<file path="config.mk">
export PLATFORM = asap7
export DESIGN_NAME = seg7_display_ctrl
export DESIGN_NICKNAME = d
export VERILOG_FILES = /design/src/rtl/seg7_pkg.sv /design/src/rtl/seg7_bin2bcd_seq.sv /design/src/rtl/seg7_display_ctrl.sv
export SDC_FILE = /design/constraint.sdc
export NUM_CORES = 1
export LEC_CHECK = 0
export BUFFER_PORTS_ARGS = -buffer_cell BUFx3_ASAP7_75t_R
export CAP_MARGIN = 25
export CORE_ASPECT_RATIO = 1.2
export CORE_MARGIN = 1
export CORE_UTILIZATION = 54
export CORNER = TC
export CTS_CLUSTER_DIAMETER = 40
export DETAILED_ROUTE_END_ITERATION = 10
export GPL_ROUTABILITY_DRIVEN = 1
export GPL_TIMING_DRIVEN = 0
export PLACE_DENSITY = 0.78
export SLEW_MARGIN = 40
export SYNTH_ARGS = -nofsm -noshare
export SYNTH_HDL_FRONTEND = slang
export SYNTH_SLANG_ARGS = --single-unit
</file>
<file path="constraint.sdc">
# times in ps, capacitances in fF
create_clock -name clk -period 394 [get_ports clk]
set_clock_uncertainty 20 [all_clocks]
set_input_delay 19.7 -clock clk [delete_from_list [all_inputs] [get_ports clk]]
set_output_delay 19.7 -clock clk [all_outputs]
set_load 2 [all_outputs]
</file>
<file path="src/rtl/seg7_pkg.sv">
// Shared definitions for the seven-segment display peripheral.
// Holds the glyph table, the internal digit codes that extend the
// hex digits with dash and blank, the converter state type, the control
// register bit positions and the control register offset.
package seg7_pkg;

    localparam int unsigned CTRL_OFFSET = 4;

    // Control register bit positions.
    localparam int unsigned CTRL_EN     = 0;
    localparam int unsigned CTRL_BLANK  = 1;
    localparam int unsigned CTRL_HEX    = 2;
    localparam int unsigned CTRL_DP_LSB = 8;

    typedef enum logic [1:0] {
        IDLE,
        SHIFT,
        DONE
    } conv_state_t;

    // Internal 5-bit digit codes: 0x00-0x0F are hex digits, bit 4 marks a special glyph.
    localparam logic [4:0] CODE_DASH  = 5'h10;
    localparam logic [4:0] CODE_BLANK = 5'h11;

    // Active-high glyphs, bit order {g,f,e,d,c,b,a}; element i is the glyph of digit i.
    localparam logic [15:0][6:0] GLYPH_HEX = {
        7'h71, 7'h79, 7'h5E, 7'h39, 7'h7C, 7'h77, 7'h6F, 7'h7F,
        7'h07, 7'h7D, 7'h6D, 7'h66, 7'h4F, 7'h5B, 7'h06, 7'h3F
    };
    localparam logic [6:0] GLYPH_DASH  = 7'h40;
    localparam logic [6:0] GLYPH_BLANK = 7'h00;

    function automatic logic [6:0] glyph(input logic [4:0] code);
        if (code == CODE_DASH)
            return GLYPH_DASH;
        else if (code[4])
            return GLYPH_BLANK;
        else
            return GLYPH_HEX[code[3:0]];
    endfunction

endpackage

</file>
<file path="src/rtl/seg7_bin2bcd_seq.sv">
// Sequential double-dabble binary-to-BCD converter.
//   clk, rst_n : clock, asynchronous active-low reset
//   start      : one-cycle pulse; restarts any conversion in flight
//   hex        : sampled with start; bypasses conversion (raw nibbles)
//   din        : value to convert, sampled with start
//   busy       : high from the cycle after start through DONE
//   done       : high for the single DONE cycle; bcd/overflow are valid
//   overflow   : value does not fit in N_DIGITS digits
//   bcd        : N_DIGITS packed BCD (or hex) digits
module seg7_bin2bcd_seq
    import seg7_pkg::*;
#(
    parameter int unsigned DATA_W   = 32,
    parameter int unsigned N_DIGITS = 4
) (
    input  logic                  clk,
    input  logic                  rst_n,
    input  logic                  start,
    input  logic                  hex,
    input  logic [DATA_W-1:0]     din,
    output logic                  busy,
    output logic                  done,
    output logic                  overflow,
    output logic [4*N_DIGITS-1:0] bcd
);

    localparam int unsigned BCD_W = 4 * N_DIGITS;
    localparam int unsigned CNT_W = $clog2(DATA_W + 1);

    conv_state_t       state;
    logic [DATA_W-1:0] sh;
    logic [CNT_W-1:0]  cnt;
    logic [BCD_W-1:0]  adj;
    logic              hi_bits;

    // Add-3 correction on every digit that is 5 or more.
    always_comb begin
        adj = bcd;
        for (int unsigned i = 0; i < N_DIGITS; i++) begin
            if (bcd[4*i +: 4] >= 4'd5)
                adj[4*i +: 4] = bcd[4*i +: 4] + 4'd3;
        end
    end

    assign hi_bits = (din >> BCD_W) != '0;

    always_ff @(posedge clk or negedge rst_n) begin
        if (!rst_n) begin
            state    <= IDLE;
            sh       <= '0;
            cnt      <= '0;
            bcd      <= '0;
            overflow <= 1'b0;
            busy     <= 1'b0;
            done     <= 1'b0;
        end else if (start) begin
            busy <= 1'b1;
            if (hex) begin
                bcd      <= din[BCD_W-1:0];
                overflow <= hi_bits;
                done     <= 1'b1;
                state    <= DONE;
            end else begin
                bcd      <= '0;
                sh       <= din;
                cnt      <= CNT_W'(DATA_W - 1);
                overflow <= 1'b0;
                done     <= 1'b0;
                state    <= SHIFT;
            end
        end else begin
            case (state)
                SHIFT: begin
                    bcd <= {adj[BCD_W-2:0], sh[DATA_W-1]};
                    sh  <= {sh[DATA_W-2:0], 1'b0};
                    // A 1 leaving the top digit means a digit beyond N_DIGITS would be non-zero.
                    if (adj[BCD_W-1])
                        overflow <= 1'b1;
                    if (cnt == '0) begin
                        state <= DONE;
                        done  <= 1'b1;
                    end else begin
                        cnt <= cnt - 1'b1;
                    end
                end
                DONE: begin
                    state <= IDLE;
                    busy  <= 1'b0;
                    done  <= 1'b0;
                end
                default: begin
                    state <= IDLE;
                    busy  <= 1'b0;
                    done  <= 1'b0;
                end
            endcase
        end
    end

endmodule

</file>
<file path="src/rtl/seg7_display_ctrl.sv">
// Memory-mapped N-digit multiplexed seven-segment display controller.
//   clk, rst_n      : clock, asynchronous active-low reset
//   WE, address,
//   dataout         : simple write bus; value at BASE_ADDR, control at BASE_ADDR+4
//   seg             : segments {g,f,e,d,c,b,a} of the active digit
//   dp              : decimal point of the active digit
//   an              : one-hot digit enable, an[0] is the rightmost digit
//   busy            : conversion in progress
//   overflow        : last converted value did not fit in N_DIGITS digits
module seg7_display_ctrl
    import seg7_pkg::*;
#(
    parameter int unsigned       N_DIGITS    = 4,
    parameter int unsigned       DATA_W      = 32,
    parameter logic [DATA_W-1:0] BASE_ADDR   = 32'h0148,
    parameter int unsigned       REFRESH_DIV = 100000,
    parameter bit                ACTIVE_LOW  = 1'b1
) (
    input  logic                clk,
    input  logic                rst_n,
    input  logic                WE,
    input  logic [DATA_W-1:0]   address,
    input  logic [DATA_W-1:0]   dataout,
    output logic [6:0]          seg,
    output logic                dp,
    output logic [N_DIGITS-1:0] an,
    output logic                busy,
    output logic                overflow
);

    localparam int unsigned RC_W  = $clog2(REFRESH_DIV);
    localparam int unsigned IDX_W = (N_DIGITS > 1) ? $clog2(N_DIGITS) : 1;

    logic                          wr_value, wr_ctrl;
    logic [DATA_W-1:0]             value_q;
    logic                          start_q;
    logic                          ctrl_en, ctrl_blank, ctrl_hex;
    logic [N_DIGITS-1:0]           dp_mask;

    logic                          conv_done, conv_ovf;
    logic [4*N_DIGITS-1:0]         conv_bcd;

    logic [N_DIGITS-1:0][4:0]      buf_code;
    logic [RC_W-1:0]               rc;
    logic [IDX_W-1:0]              idx;
    logic [N_DIGITS-1:0]           lz;
    logic                          run;
    logic [4:0]                    cur_code;

    assign wr_value = WE && (address == BASE_ADDR);
    assign wr_ctrl  = WE && (address == BASE_ADDR + DATA_W'(CTRL_OFFSET));

    always_ff @(posedge clk or negedge rst_n) begin
        if (!rst_n) begin
            value_q    <= '0;
            start_q    <= 1'b0;
            ctrl_en    <= 1'b1;
            ctrl_blank <= 1'b0;
            ctrl_hex   <= 1'b0;
            dp_mask    <= '0;
        end else begin
            start_q <= wr_value;
            if (wr_value)
                value_q <= dataout;
            if (wr_ctrl) begin
                ctrl_en    <= dataout[CTRL_EN];
                ctrl_blank <= dataout[CTRL_BLANK];
                ctrl_hex   <= dataout[CTRL_HEX];
                dp_mask    <= dataout[CTRL_DP_LSB +: N_DIGITS];
            end
        end
    end

    seg7_bin2bcd_seq #(
        .DATA_W   (DATA_W),
        .N_DIGITS (N_DIGITS)
    ) u_conv (
        .clk      (clk),
        .rst_n    (rst_n),
        .start    (start_q),
        .hex      (ctrl_hex),
        .din      (value_q),
        .busy     (busy),
        .done     (conv_done),
        .overflow (conv_ovf),
        .bcd      (conv_bcd)
    );

    // A restart arriving in the DONE cycle discards that result (latest write wins).
    always_ff @(posedge clk or negedge rst_n) begin
        if (!rst_n) begin
            buf_code <= '0;
            overflow <= 1'b0;
        end else if (conv_done && !start_q) begin
            overflow <= conv_ovf;
            for (int unsigned i = 0; i < N_DIGITS; i++)
                buf_code[i] <= conv_ovf ? CODE_DASH : {1'b0, conv_bcd[4*i +: 4]};
        end
    end

    always_ff @(posedge clk or negedge rst_n) begin
        if (!rst_n) begin
            rc  <= '0;
            idx <= '0;
        end else if (rc == RC_W'(REFRESH_DIV - 1)) begin
            rc  <= '0;
            idx <= (idx == IDX_W'(N_DIGITS - 1)) ? '0 : idx + 1'b1;
        end else begin
            rc <= rc + 1'b1;
        end
    end

    // lz[i]: digits i..N_DIGITS-1 are all zero (dash code is non-zero, so never blanked).
    always_comb begin
        lz  = '0;
        run = 1'b1;
        for (int unsigned k = 0; k < N_DIGITS; k++) begin
            run = run && (buf_code[N_DIGITS-1-k] == 5'd0);
            lz[N_DIGITS-1-k] = run;
        end
    end

    always_comb begin
        cur_code = buf_code[idx];
        if (ctrl_blank && (idx != '0) && lz[idx])
            cur_code = CODE_BLANK;
    end

    always_ff @(posedge clk or negedge rst_n) begin
        if (!rst_n) begin
            seg <= {7{ACTIVE_LOW}};
            dp  <= ACTIVE_LOW;
            an  <= {N_DIGITS{ACTIVE_LOW}};
        end else begin
            seg <= glyph(cur_code) ^ {7{ACTIVE_LOW}};
            dp  <= dp_mask[idx] ^ ACTIVE_LOW;
            an  <= (ctrl_en ? (N_DIGITS'(1) << idx) : '0) ^ {N_DIGITS{ACTIVE_LOW}};
        end
    end

endmodule

</file>
==> out/qor.yml, run 1 <==
avgSynthCellArea_um2: 0.145
syn-cell-area_um2: 112
cts-root-buf: "BUFx4"
drt-initial-drc-count: 207
wirelength_mm: 2.29
irDropWorstVdd_mv: 2.60
syn_to_final_growth_pct: 31.0
slowest_delay_ps: 69
p_int_mw: 0.542
n_antenna_cell: 0
fin_ws_ps: 12.4
outcome: "complete, no violations"
vias: 8470
ys.flop_type: "DFFASRHQNx1"
cp-end-kind: "register"
slowest_stage: "DFFASRHQNx1"
critical_path.max_fanout: 4
synthDistinctLibCells: 28
final_nets: 1246
pwr-share-seq_pct: 36.8
die_area_um2: 270
num-fill-cells: 1016
placedCellCount: 1118
crit_end: "rc[16]"
cts_sinks: 146
p_sw_share_pct: 28.6
clkTransAtPathRegs_ps: 18
instances_no_fill: 1308
timing.rr.start: "rc[2]"
post-route-util_pct: 71.5
fin_hold_ws_ps: 3.29
cts_buffers: 17
relSlewSlack_pct: 58.0
dp_hpwl_mm: 1.58
wire_per_inst_um: 1.75
drive_gt1_share_pct: 41.7
grt.overflow.total: 0
fmax_mhz: 2620
pwr-share-comb_pct: 7.8
ios: 81
p_clk_share_pct: 55.4
path_class: "reg2reg"
path_cells: "OR5x1 > OR5x1 > OR5x1 > OR4x1 > XOR2x2 > AND2x2"
crit_path_start_kind: "register"
timing.critical_path.mode_cell: "OR5x1"
final_cell_mix: "BUFx2, DFFASRHQNx1, TIEHIx1, NAND2x1, INVx1"
route.detailed.drc: 0
rows: 58
syn_inst: 775
fin_crit_sh_pct: 96.9
fp.dieW_um: 15.2
start_util_pct: 54.6
critical_path_required_ps: 437
first_pass_iters: 4
ys_ff_latch: 146
route.antenna.remaining_nets: 0
design.core.area_um2: 205
avgViaCountPerCell: 6.48
gp_congestion: 0.580
cts-resized-gates: 0
min_period_ps: 382
p_leak_nw: 136
cp-startpoint: "rc[2]"
worst_pin_slew_ps: 135
r2r_slack_ps: 12
portBuffers: 80
die_h_um: 17.8
finalSetupTns_ps: 0
htree_num_levels: 4
p_sw_mw: 0.217
arrival_ps: 425
rr_worst_depth: 6
grt_pass1_wl_mm: 3.78
clkLatencyLatePin_ps: 85
grt_pass1_vias: 8098
ys_seq_area_share_pct: 49.3
hold_viol_final: 0
setup_viol: 0
grt_use_total_pct: 10.7
r2r_end: "rc[16]"
final_common_cell: "BUFx2"
power_per_cell_area_mw_per_mm2: 5170
cts_tree: "done"
yosys_warnings: 1
cts_buffer_depth: 2
grt_max_degree: 65
slew_violations: 0
synth-async-reset-ratio_pct: 100
dp_slack_ps: -11.7
maxCapViolCount: 0
hold_class: "in2reg"
rsz0062_at_grt: "no"
==> critical path: cells and delay by family (launching register included) <==
family / cells / cell delay (ps)
simple gates: 5 / 236
flops: 1 / 69
xor+xnor: 1 / 36
==> sequential cells by signal, indices dropped and copies added (netlist names), 4 cells and up <==
name and cells:
dp_mask 4, an 4, value_q 32, u_conv.bcd 16
rc 17, u_conv.sh 32, u_conv.cnt 6, seg 7
buf_code 16
==> power by group through the flow <==
stage	clock network [mW]	logic [mW]	registers, mW
4_1_cts	0.423	0.0575	0.280
2_1_floorplan	0	0.0107	0.287
6_report	0.420	0.0591	0.279
3_3_place_gp	0	0.0354	0.287
5_1_grt	0.436	0.0627	0.279
3_5_place_dp	0	0.0389	0.287
==> routing by layer <==
| metal | wire length [um] | part of all wire, % | track usage, % |
|---|---|---|---|
| M2 | 735 | 32 | 22.2 |
| M3 | 1280 | 56 | 24.5 |
| M4 | 193 | 8.4 | 2.16 |
| M7 | 0 | 0 | 0 |
| M6 | 0 | 0 | 0 |
| M5 | 75 | 3.3 | 3.17 |
==> metrics by stage <==
stage / total power, mW / cell area (um2)
detailed placement: 0.326 / 130
global placement: 0.323 / 129
finish: 0.759 / 147
CTS: 0.760 / 147
global route: 0.778 / 147
floorplan: 0.298 / 119
==> cell type report <==
class	instances	area [um2]	share of cell area, %
flip-flops and latches	146	55.3	37.7
multi-input cells	497	49.7	33.8
repair buffers	240	19.5	13.3
tie cells	146	6.39	4.35
clock buffers	21	4.13	2.81
inverters	84	3.67	2.50
plain buffers	47	3.43	2.33
well taps	116	3.38	2.30
clock inverters	11	1.34	0.913
==> cells in the mapped netlist, types with 10 or more instances <==
| master | number | area (um2) |
|---|---|---|
| DFFASRHQNx1 | 146 | 55.3 |
| NAND2x1 | 97 | 8.49 |
| INVx1 | 84 | 3.67 |
| OA21x2 | 75 | 7.65 |
| AO21x1 | 64 | 5.60 |
| AND2x2 | 48 | 4.20 |
| BUFx2 | 47 | 3.43 |
| OR3x1 | 43 | 3.76 |
| OAI21x1 | 24 | 2.80 |
| OA211x2 | 23 | 2.68 |
| OR4x1 | 17 | 1.74 |
| AND3x1 | 16 | 1.40 |
| XNOR2x2 | 13 | 2.08 |
| OAI22x1 | 12 | 1.75 |
| OR2x2 | 12 | 1.05 |
| AOI21x1 | 10 | 1.17 |
==> repair_timing <==
item	in CTS	in global routing
setup endpoints to repair	1	1
pin swaps	1	2
setup buffers	3	1
hold buffers	153	1
endpoints found under the hold margin	127	1
==> logic make-up after synthesis <==
logic type	count (synthesis)	share of synthesized area, %
other	1	0.0390
and+or+nand+nor	262	21.1
DFF	146	49.3
AOI/OAI and AO/OA	217	20.7
xor gates and xnor gates	18	2.57
buffers and inverters	131	6.33
==> how the worst min path moves through the flow <==
stage,startpoint,to,slack [ps],cells past startpoint
global route,dataout[26],value_q[26],0.3,6
finish,dataout[26],value_q[26],3,6
detailed placement,rst_n,rc[10],4,1
CTS,dataout[4],value_q[4],0.3,6
floorplan,rst_n,an[0],-27,0
global placement,address[2],start_q,14,2
No activity file was read; power rests on OpenSTA's default activity.
==> inputs of run 2 (changes only) <==
--- a/config.mk
+++ b/config.mk
@@ -9,13 +9,13 @@
 export CAP_MARGIN = 25
 export CORE_ASPECT_RATIO = 1.2
 export CORE_MARGIN = 1
-export CORE_UTILIZATION = 54
+export CORE_UTILIZATION = 60
 export CORNER = TC
 export CTS_CLUSTER_DIAMETER = 40
 export DETAILED_ROUTE_END_ITERATION = 10
 export GPL_ROUTABILITY_DRIVEN = 1
 export GPL_TIMING_DRIVEN = 0
-export PLACE_DENSITY = 0.78
+export PLACE_DENSITY = 0.82
 export SLEW_MARGIN = 40
 export SYNTH_ARGS = -nofsm -noshare
 export SYNTH_HDL_FRONTEND = slang
==> constraint.sdc (replaced) <==
# times in ps, capacitances in fF
create_clock -name clk -period 360 [get_ports clk]
set_clock_uncertainty 20 [all_clocks]
set_input_delay 18 -clock clk [delete_from_list [all_inputs] [get_ports clk]]
set_output_delay 18 -clock clk [all_outputs]
set_load 2 [all_outputs]
==> run 2 against run 1 <==
  * The run now ends with setup timing unresolved
  * Sequential power grew 9.7%
  * Combinational power increased by 17%
  * Final area up 1.0%
  * Critical path depth is the same
  * Clock power is 7.9% higher
  * Die area decreased by 8.8%
  * First-iteration DRC count grew 30%
  * Utilization rose by 9.0 points
  * Sequential share of layout area fell by 0.38 points
==> out/qor.yml, run 2 (same netlist as run 1, synthesis figures left out) <==
ios: 81  # unchanged
path_class: "reg2reg"
irDropWorstVdd_mv: 3.33  # +28%
finalSetupTns_ps: -2.67  # -2.67 ps
slew_violations: 0  # unchanged
final_nets: 1268  # +1.8%
r2r_slack_ps: -3  # -15 ps
htree_num_levels: 4  # unchanged
vias: 8781  # +3.7%
relSlewSlack_pct: 46.1  # -12 points
grt_pass1_vias: 8393  # +3.6%
rows: 55  # -5.2%
multi_input_area_um2: 49.7  # +0.12%
p_leak_nw: 138  # +1.7%
timing.rr.start: "rc[3]"
fin_ws_ps: -2.67  # -15.0 ps
report.power.total_mw: 0.828  # +9.2%
grt.overflow.total: 0  # unchanged
setup_viol: 1  # +1
rsz0062_at_grt: "yes"
die_h_um: 17.0  # -4.6%
detailed_place.area_um2: 130  # -0.13%
n_antenna_cell: 0  # unchanged
portBuffers: 80  # unchanged
drt-initial-drc-count: 269  # +30%
m3_length_mm: 1.41  # +10%
wl_m2_um: 745  # +1.4%
power_per_cell_area_mw_per_mm2: 5580  # +8.0%
wire_per_inst_um: 1.86  # +6.4%
p_sw_share_pct: 29.1  # +0.53 points
syn_to_final_growth_pct: 32.3
critical_path.max_fanout: 4  # unchanged
final_area_um2: 148  # +1.0%
final_cell_mix: "BUFx2, DFFASRHQNx1, TIEHIx1, NAND2x1, BUFx3"
pwr-share-seq_pct: 36.9  # about the same
cts-root-buf: "BUFx4"
final_common_cell: "BUFx2"
post-route-util_pct: 80.5  # +9.0 points
violations: "setup timing"
cts_tree: "done"
critical_path_required_ps: 410  # -28 ps
dp_hpwl_mm: 1.55  # -1.9%
p_int_mw: 0.587  # +8.3%
p_clk_share_pct: 54.7  # -0.7 points
fp.dieW_um: 14.5  # -4.5%
crit_path_start_kind: "register"
design.core.area_um2: 184  # -10%
cts_buffers: 17  # unchanged
cp-end-kind: "register"
gp_congestion: 0.563  # -2.8%
cts_sinks: 146  # unchanged
hold_viol_final: 0  # unchanged
num-fill-cells: 797  # -22%
outcome: "finished, violations left"
dp_slack_ps: -29.8  # -18.1 ps
start_util_pct: 60.8  # +6.2 points
r2r_end: "rc[16]"
wl_m4_um: 230  # +19%
route.antenna.remaining_nets: 0  # unchanged
fin_crit_sh_pct: 101  # +3.9 points
pwr-share-comb_pct: 8.3  # +0.5 points
ff_latch_area_um2: 55.3  # unchanged
fmax_mhz: 2760  # +5.2%
min_period_ps: 363  # -19.0 ps
clkTransAtPathRegs_ps: 18  # about the same
rr_worst_depth: 6  # unchanged
cts_buffer_depth: 2  # unchanged
worst_pin_slew_ps: 173  # +38.0 ps
grt_use_total_pct: 12.4  # +1.7 points
top_regs: "u_conv.sh x32, value_q x32, rc x17"
p_sw_mw: 0.241  # +11%
avgViaCountPerCell: 6.63  # +2.4%
route.detailed.drc: 0  # unchanged
drive_gt1_share_pct: 43.0  # +1.3 points
wirelength_mm: 2.46  # +7.7%
grt_max_degree: 53  # -18%
die_area_um2: 246  # -8.8%
hold_class: "in2async"
grt_pass1_wl_mm: 3.94  # +4.3%
arrival_ps: 412  # -13 ps
first_pass_iters: 4  # unchanged
maxCapViolCount: 0  # unchanged
clkLatencyLatePin_ps: 86  # about the same
[run 2: layout make-up]
type	count	area share [%]
plain buffers	47	2.35
clock buffers	20	2.66
clock inverters	12	0.933
inverters	84	2.50
multi-input cells	497	33.5
flip-flops and latches	146	37.3
well taps	110	2.16
tie cells	146	4.30
repair buffers	262	14.3
[run 2: critical path, cell delays in order (launching register included)]
cell	delay [ps]
DFFASRHQNx1	67
OR5x1	56
OR5x1	60
OR5x1	48
OR4x1	43
XOR2x2	35
AND2x2	19
[run 2: timing repair]
action                     CTS  global route
setup buffers                3             4
setup endpoints to repair   33            13
pin swaps                    2             2
resized for setup            2             6
hold buffers               167             6
hold endpoints to repair   134            56
[run 2: worst max-delay path by stage]
stage	start	cells past startpoint	endpoint
global route	rc[3]	6	rc[16]
CTS	rc[4]	6	rc[16]
global placement	rc[1]	6	rc[16]
floorplan	rc[1]	6	rc[16]
detailed placement	rc[1]	6	rc[16]
finish	rc[3]	6	rc[16]
[run 2: per-layer routing]
metal | GRT usage, % | part of all wire (%) | up-vias
M1 | - | - | 3320
M2 | 24.3 | 30 | 4798
M3 | 29.5 | 57 | 581
M4 | 2.99 | 9.3 | 82
M5 | 3.24 | 3.0 | 0
M6 | 0 | 0 | 0
M7 | 0 | 0 | -
[run 2: metrics by stage]
stage / hold WS [ps] / cells
6_report: 1.25 / 1324
3_3_place_gp: 12.1 / 1110
5_1_grt: 1.06 / 1324
4_1_cts: 0.0267 / 1314
3_5_place_dp: 10.0 / 1112
2_1_floorplan: -28.7 / 920
[run 2: power groups by stage]
stage / logic [mW] / clock network (mW) / registers (mW)
floorplan: 0.0117 / 0 / 0.314
global placement: 0.0387 / 0 / 0.314
detailed placement: 0.0425 / 0 / 0.314
CTS: 0.0653 / 0.453 / 0.306
global route: 0.0725 / 0.470 / 0.306
finish: 0.0690 / 0.453 / 0.306
==> inputs of run 3 (changes only) <==
--- a/config.mk
+++ b/config.mk
@@ -15,7 +15,7 @@
 export DETAILED_ROUTE_END_ITERATION = 10
 export GPL_ROUTABILITY_DRIVEN = 1
 export GPL_TIMING_DRIVEN = 0
-export PLACE_DENSITY = 0.82
+export PLACE_DENSITY = 0.89
 export SLEW_MARGIN = 40
 export SYNTH_ARGS = -nofsm -noshare
 export SYNTH_HDL_FRONTEND = slang
==> run 3 against run 2 <==
  * The run still ends with setup timing unresolved
  * Final area is 0.76% higher
  * Combinational power up 3%
  * Critical path depth stayed put
  * Hold slack improved by 2.9 ps
  * Critical path type unchanged
==> out/qor.yml, run 3 (same netlist as run 1, synthesis figures left out) <==
outcome: "finished, violations left"
violations: "setup timing"
r2r_end: "rc[16]"
cts_tree: "done"
worst_pin_slew_ps: 159  # -13.6 ps
route.detailed.drc: 0  # unchanged
cts_sinks: 146  # unchanged
min_from: "address[2]"
grt_use_total_pct: 13.7  # +1.2 points
wl_m4_um: 296  # +29%
drive_gt1_share_pct: 43.3  # +0.32 points
arrival_ps: 410  # -2 ps
htree_num_levels: 4  # unchanged
clkLatencyLatePin_ps: 87  # about the same
rows: 55  # unchanged
fp.dieW_um: 14.5  # unchanged
grt_max_degree: 55  # +3.8%
critical_path_required_ps: 406  # -4 ps
clkTransAtPathRegs_ps: 17  # about the same
power_per_cell_area_mw_per_mm2: 5500  # -1.4%
cts_buffer_depth: 2  # unchanged
start_util_pct: 60.8  # unchanged
finalSetupTns_ps: -4.16  # -1.49 ps
wl_m2_um: 759  # +1.9%
vias: 9137  # +4.1%
crit_path_start_kind: "register"
top_layer_used: "M5"
slew_violations: 0  # unchanged
maxCapViolCount: 0  # unchanged
post-route-util_pct: 81.1  # +0.61 points
timing.rr.start: "rc[4]"
cts_buffers: 17  # unchanged
grt_pass1_vias: 8685  # +3.5%
rsz0062_at_grt: "yes"
critical_path.max_fanout: 4  # unchanged
wire_per_inst_um: 2.02  # +9.0%
hold_viol_final: 0  # unchanged
design.core.area_um2: 184  # unchanged
die_area_um2: 246  # unchanged
relSlewSlack_pct: 50.3  # +4.2 points
syn_to_final_growth_pct: 33.3
portBuffers: 80  # unchanged
first_pass_iters: 6  # +2
drt-initial-drc-count: 219  # -19%
m3_length_mm: 1.52  # +8.0%
gp_congestion: 0.594  # +5.5%
fin_crit_sh_pct: 101  # +0.41 points
irDropWorstVdd_mv: 3.46  # +4.1%
path_class: "reg2reg"
final_common_cell: "BUFx2"
die_h_um: 17.0  # unchanged
fin_ws_ps: -4.16  # -1.49 ps
setup_viol: 1  # unchanged
wirelength_mm: 2.69  # +9.4%
fmax_mhz: 2750  # -0.41%
ios: 81  # unchanged
cts-root-buf: "BUFx4"
holdPathEnd: "value_q[1]"
avgViaCountPerCell: 6.88  # +3.7%
p_leak_nw: 139  # +0.12%
n_antenna_cell: 0  # unchanged
final_cell_mix: "BUFx2, DFFASRHQNx1, TIEHIx1, NAND2x1, BUFx3"
cp-end-kind: "register"
rr_worst_depth: 6  # unchanged
top_regs: "u_conv.sh x32, value_q x32, rc x17"
hold_class: "in2reg"
min_period_ps: 364  # +1.49 ps
grt.overflow.total: 0  # unchanged
dp_hpwl_mm: 1.57  # +1.2%
route.antenna.remaining_nets: 0  # unchanged
grt_pass1_wl_mm: 4.29  # +8.8%
hold_depth: 6
r2r_slack_ps: -4  # about the same
final_nets: 1273  # +0.39%
-- run 3: changes by cell type in the layout (fill, tap and decap cells not counted) --
cell and delta:
BUFx3 -1, NAND2x2 +1, BUFx2 +6, NAND2x1 -1, INVx3 -1, CKINVDCx6p67 +2, BUFx10 -2, INVx2 +1
INVx5 -2, CKINVDCx5p33 +2
-- run 3: cell type report --
type                    count  area (um2)
clock inverters            14        2.52
tie cells                 146        6.39
plain buffers              47        3.47
repair buffers            267        21.6
inverters                  84        3.70
flip-flops and latches    146        55.3
well taps                 110        3.21
clock buffers              18        3.54
fillers                   696        34.9
multi-input cells         497        49.8
-- run 3: report_power, final --
group,internal [mW],switching [mW],total [mW]
sequential,0.306,0.00000000302,0.306
combinational,0.0363,0.0344,0.0708
clock,0.228,0.218,0.446
total,0.570,0.253,0.823
-- run 3: per-stage QoR --
stage | hold WS (ps) | total power, mW | area [um2] | instances | worst slack (ps)
2_1_floorplan | -28.7 | 0.326 | 119 | 920 | -16.7
3_3_place_gp | 12.2 | 0.353 | 129 | 1110 | -38.4
3_5_place_dp | 8.87 | 0.356 | 130 | 1112 | -40.4
4_1_cts | 0.572 | 0.819 | 149 | 1325 | -8.05
5_1_grt | 1.26 | 0.841 | 150 | 1329 | -9.41
6_report | 4.20 | 0.823 | 150 | 1329 | -4.16
-- run 3: per-layer routing --
metal / vias up / track usage [%]
M1: 3330 / -
M2: 4919 / 26.7
M3: 761 / 31.9
M4: 127 / 3.57
M5: 0 / 4.20
M6: 0 / 0
M7: - / 0
-- run 3: how the worst max path moves through the flow --
stage           from  endpoint
2_1_floorplan  rc[1]    rc[16]
3_3_place_gp   rc[1]    rc[16]
3_5_place_dp   rc[1]    rc[16]
4_1_cts        rc[3]    rc[16]
5_1_grt        rc[4]    rc[16]
6_report       rc[4]    rc[16]
-- run 3: what timing repair did --
item / CTS / global route
hold endpoints to repair: 186 / 41
gates resized for setup: 2 / 5
pin swaps: 3 / 0
setup endpoints to repair: 34 / 30
hold buffers: 176 / 2
gates cloned: 0 / 0
setup buffers: 5 / 2
-- run 3: critical path, cell delays in order (launching register included) --
cell         delay, ps
DFFASRHQNx1         64
OR5x1               62
OR5x1               53
OR5x1               47
OR4x1               43
XOR2x2              35
AND2x2              19
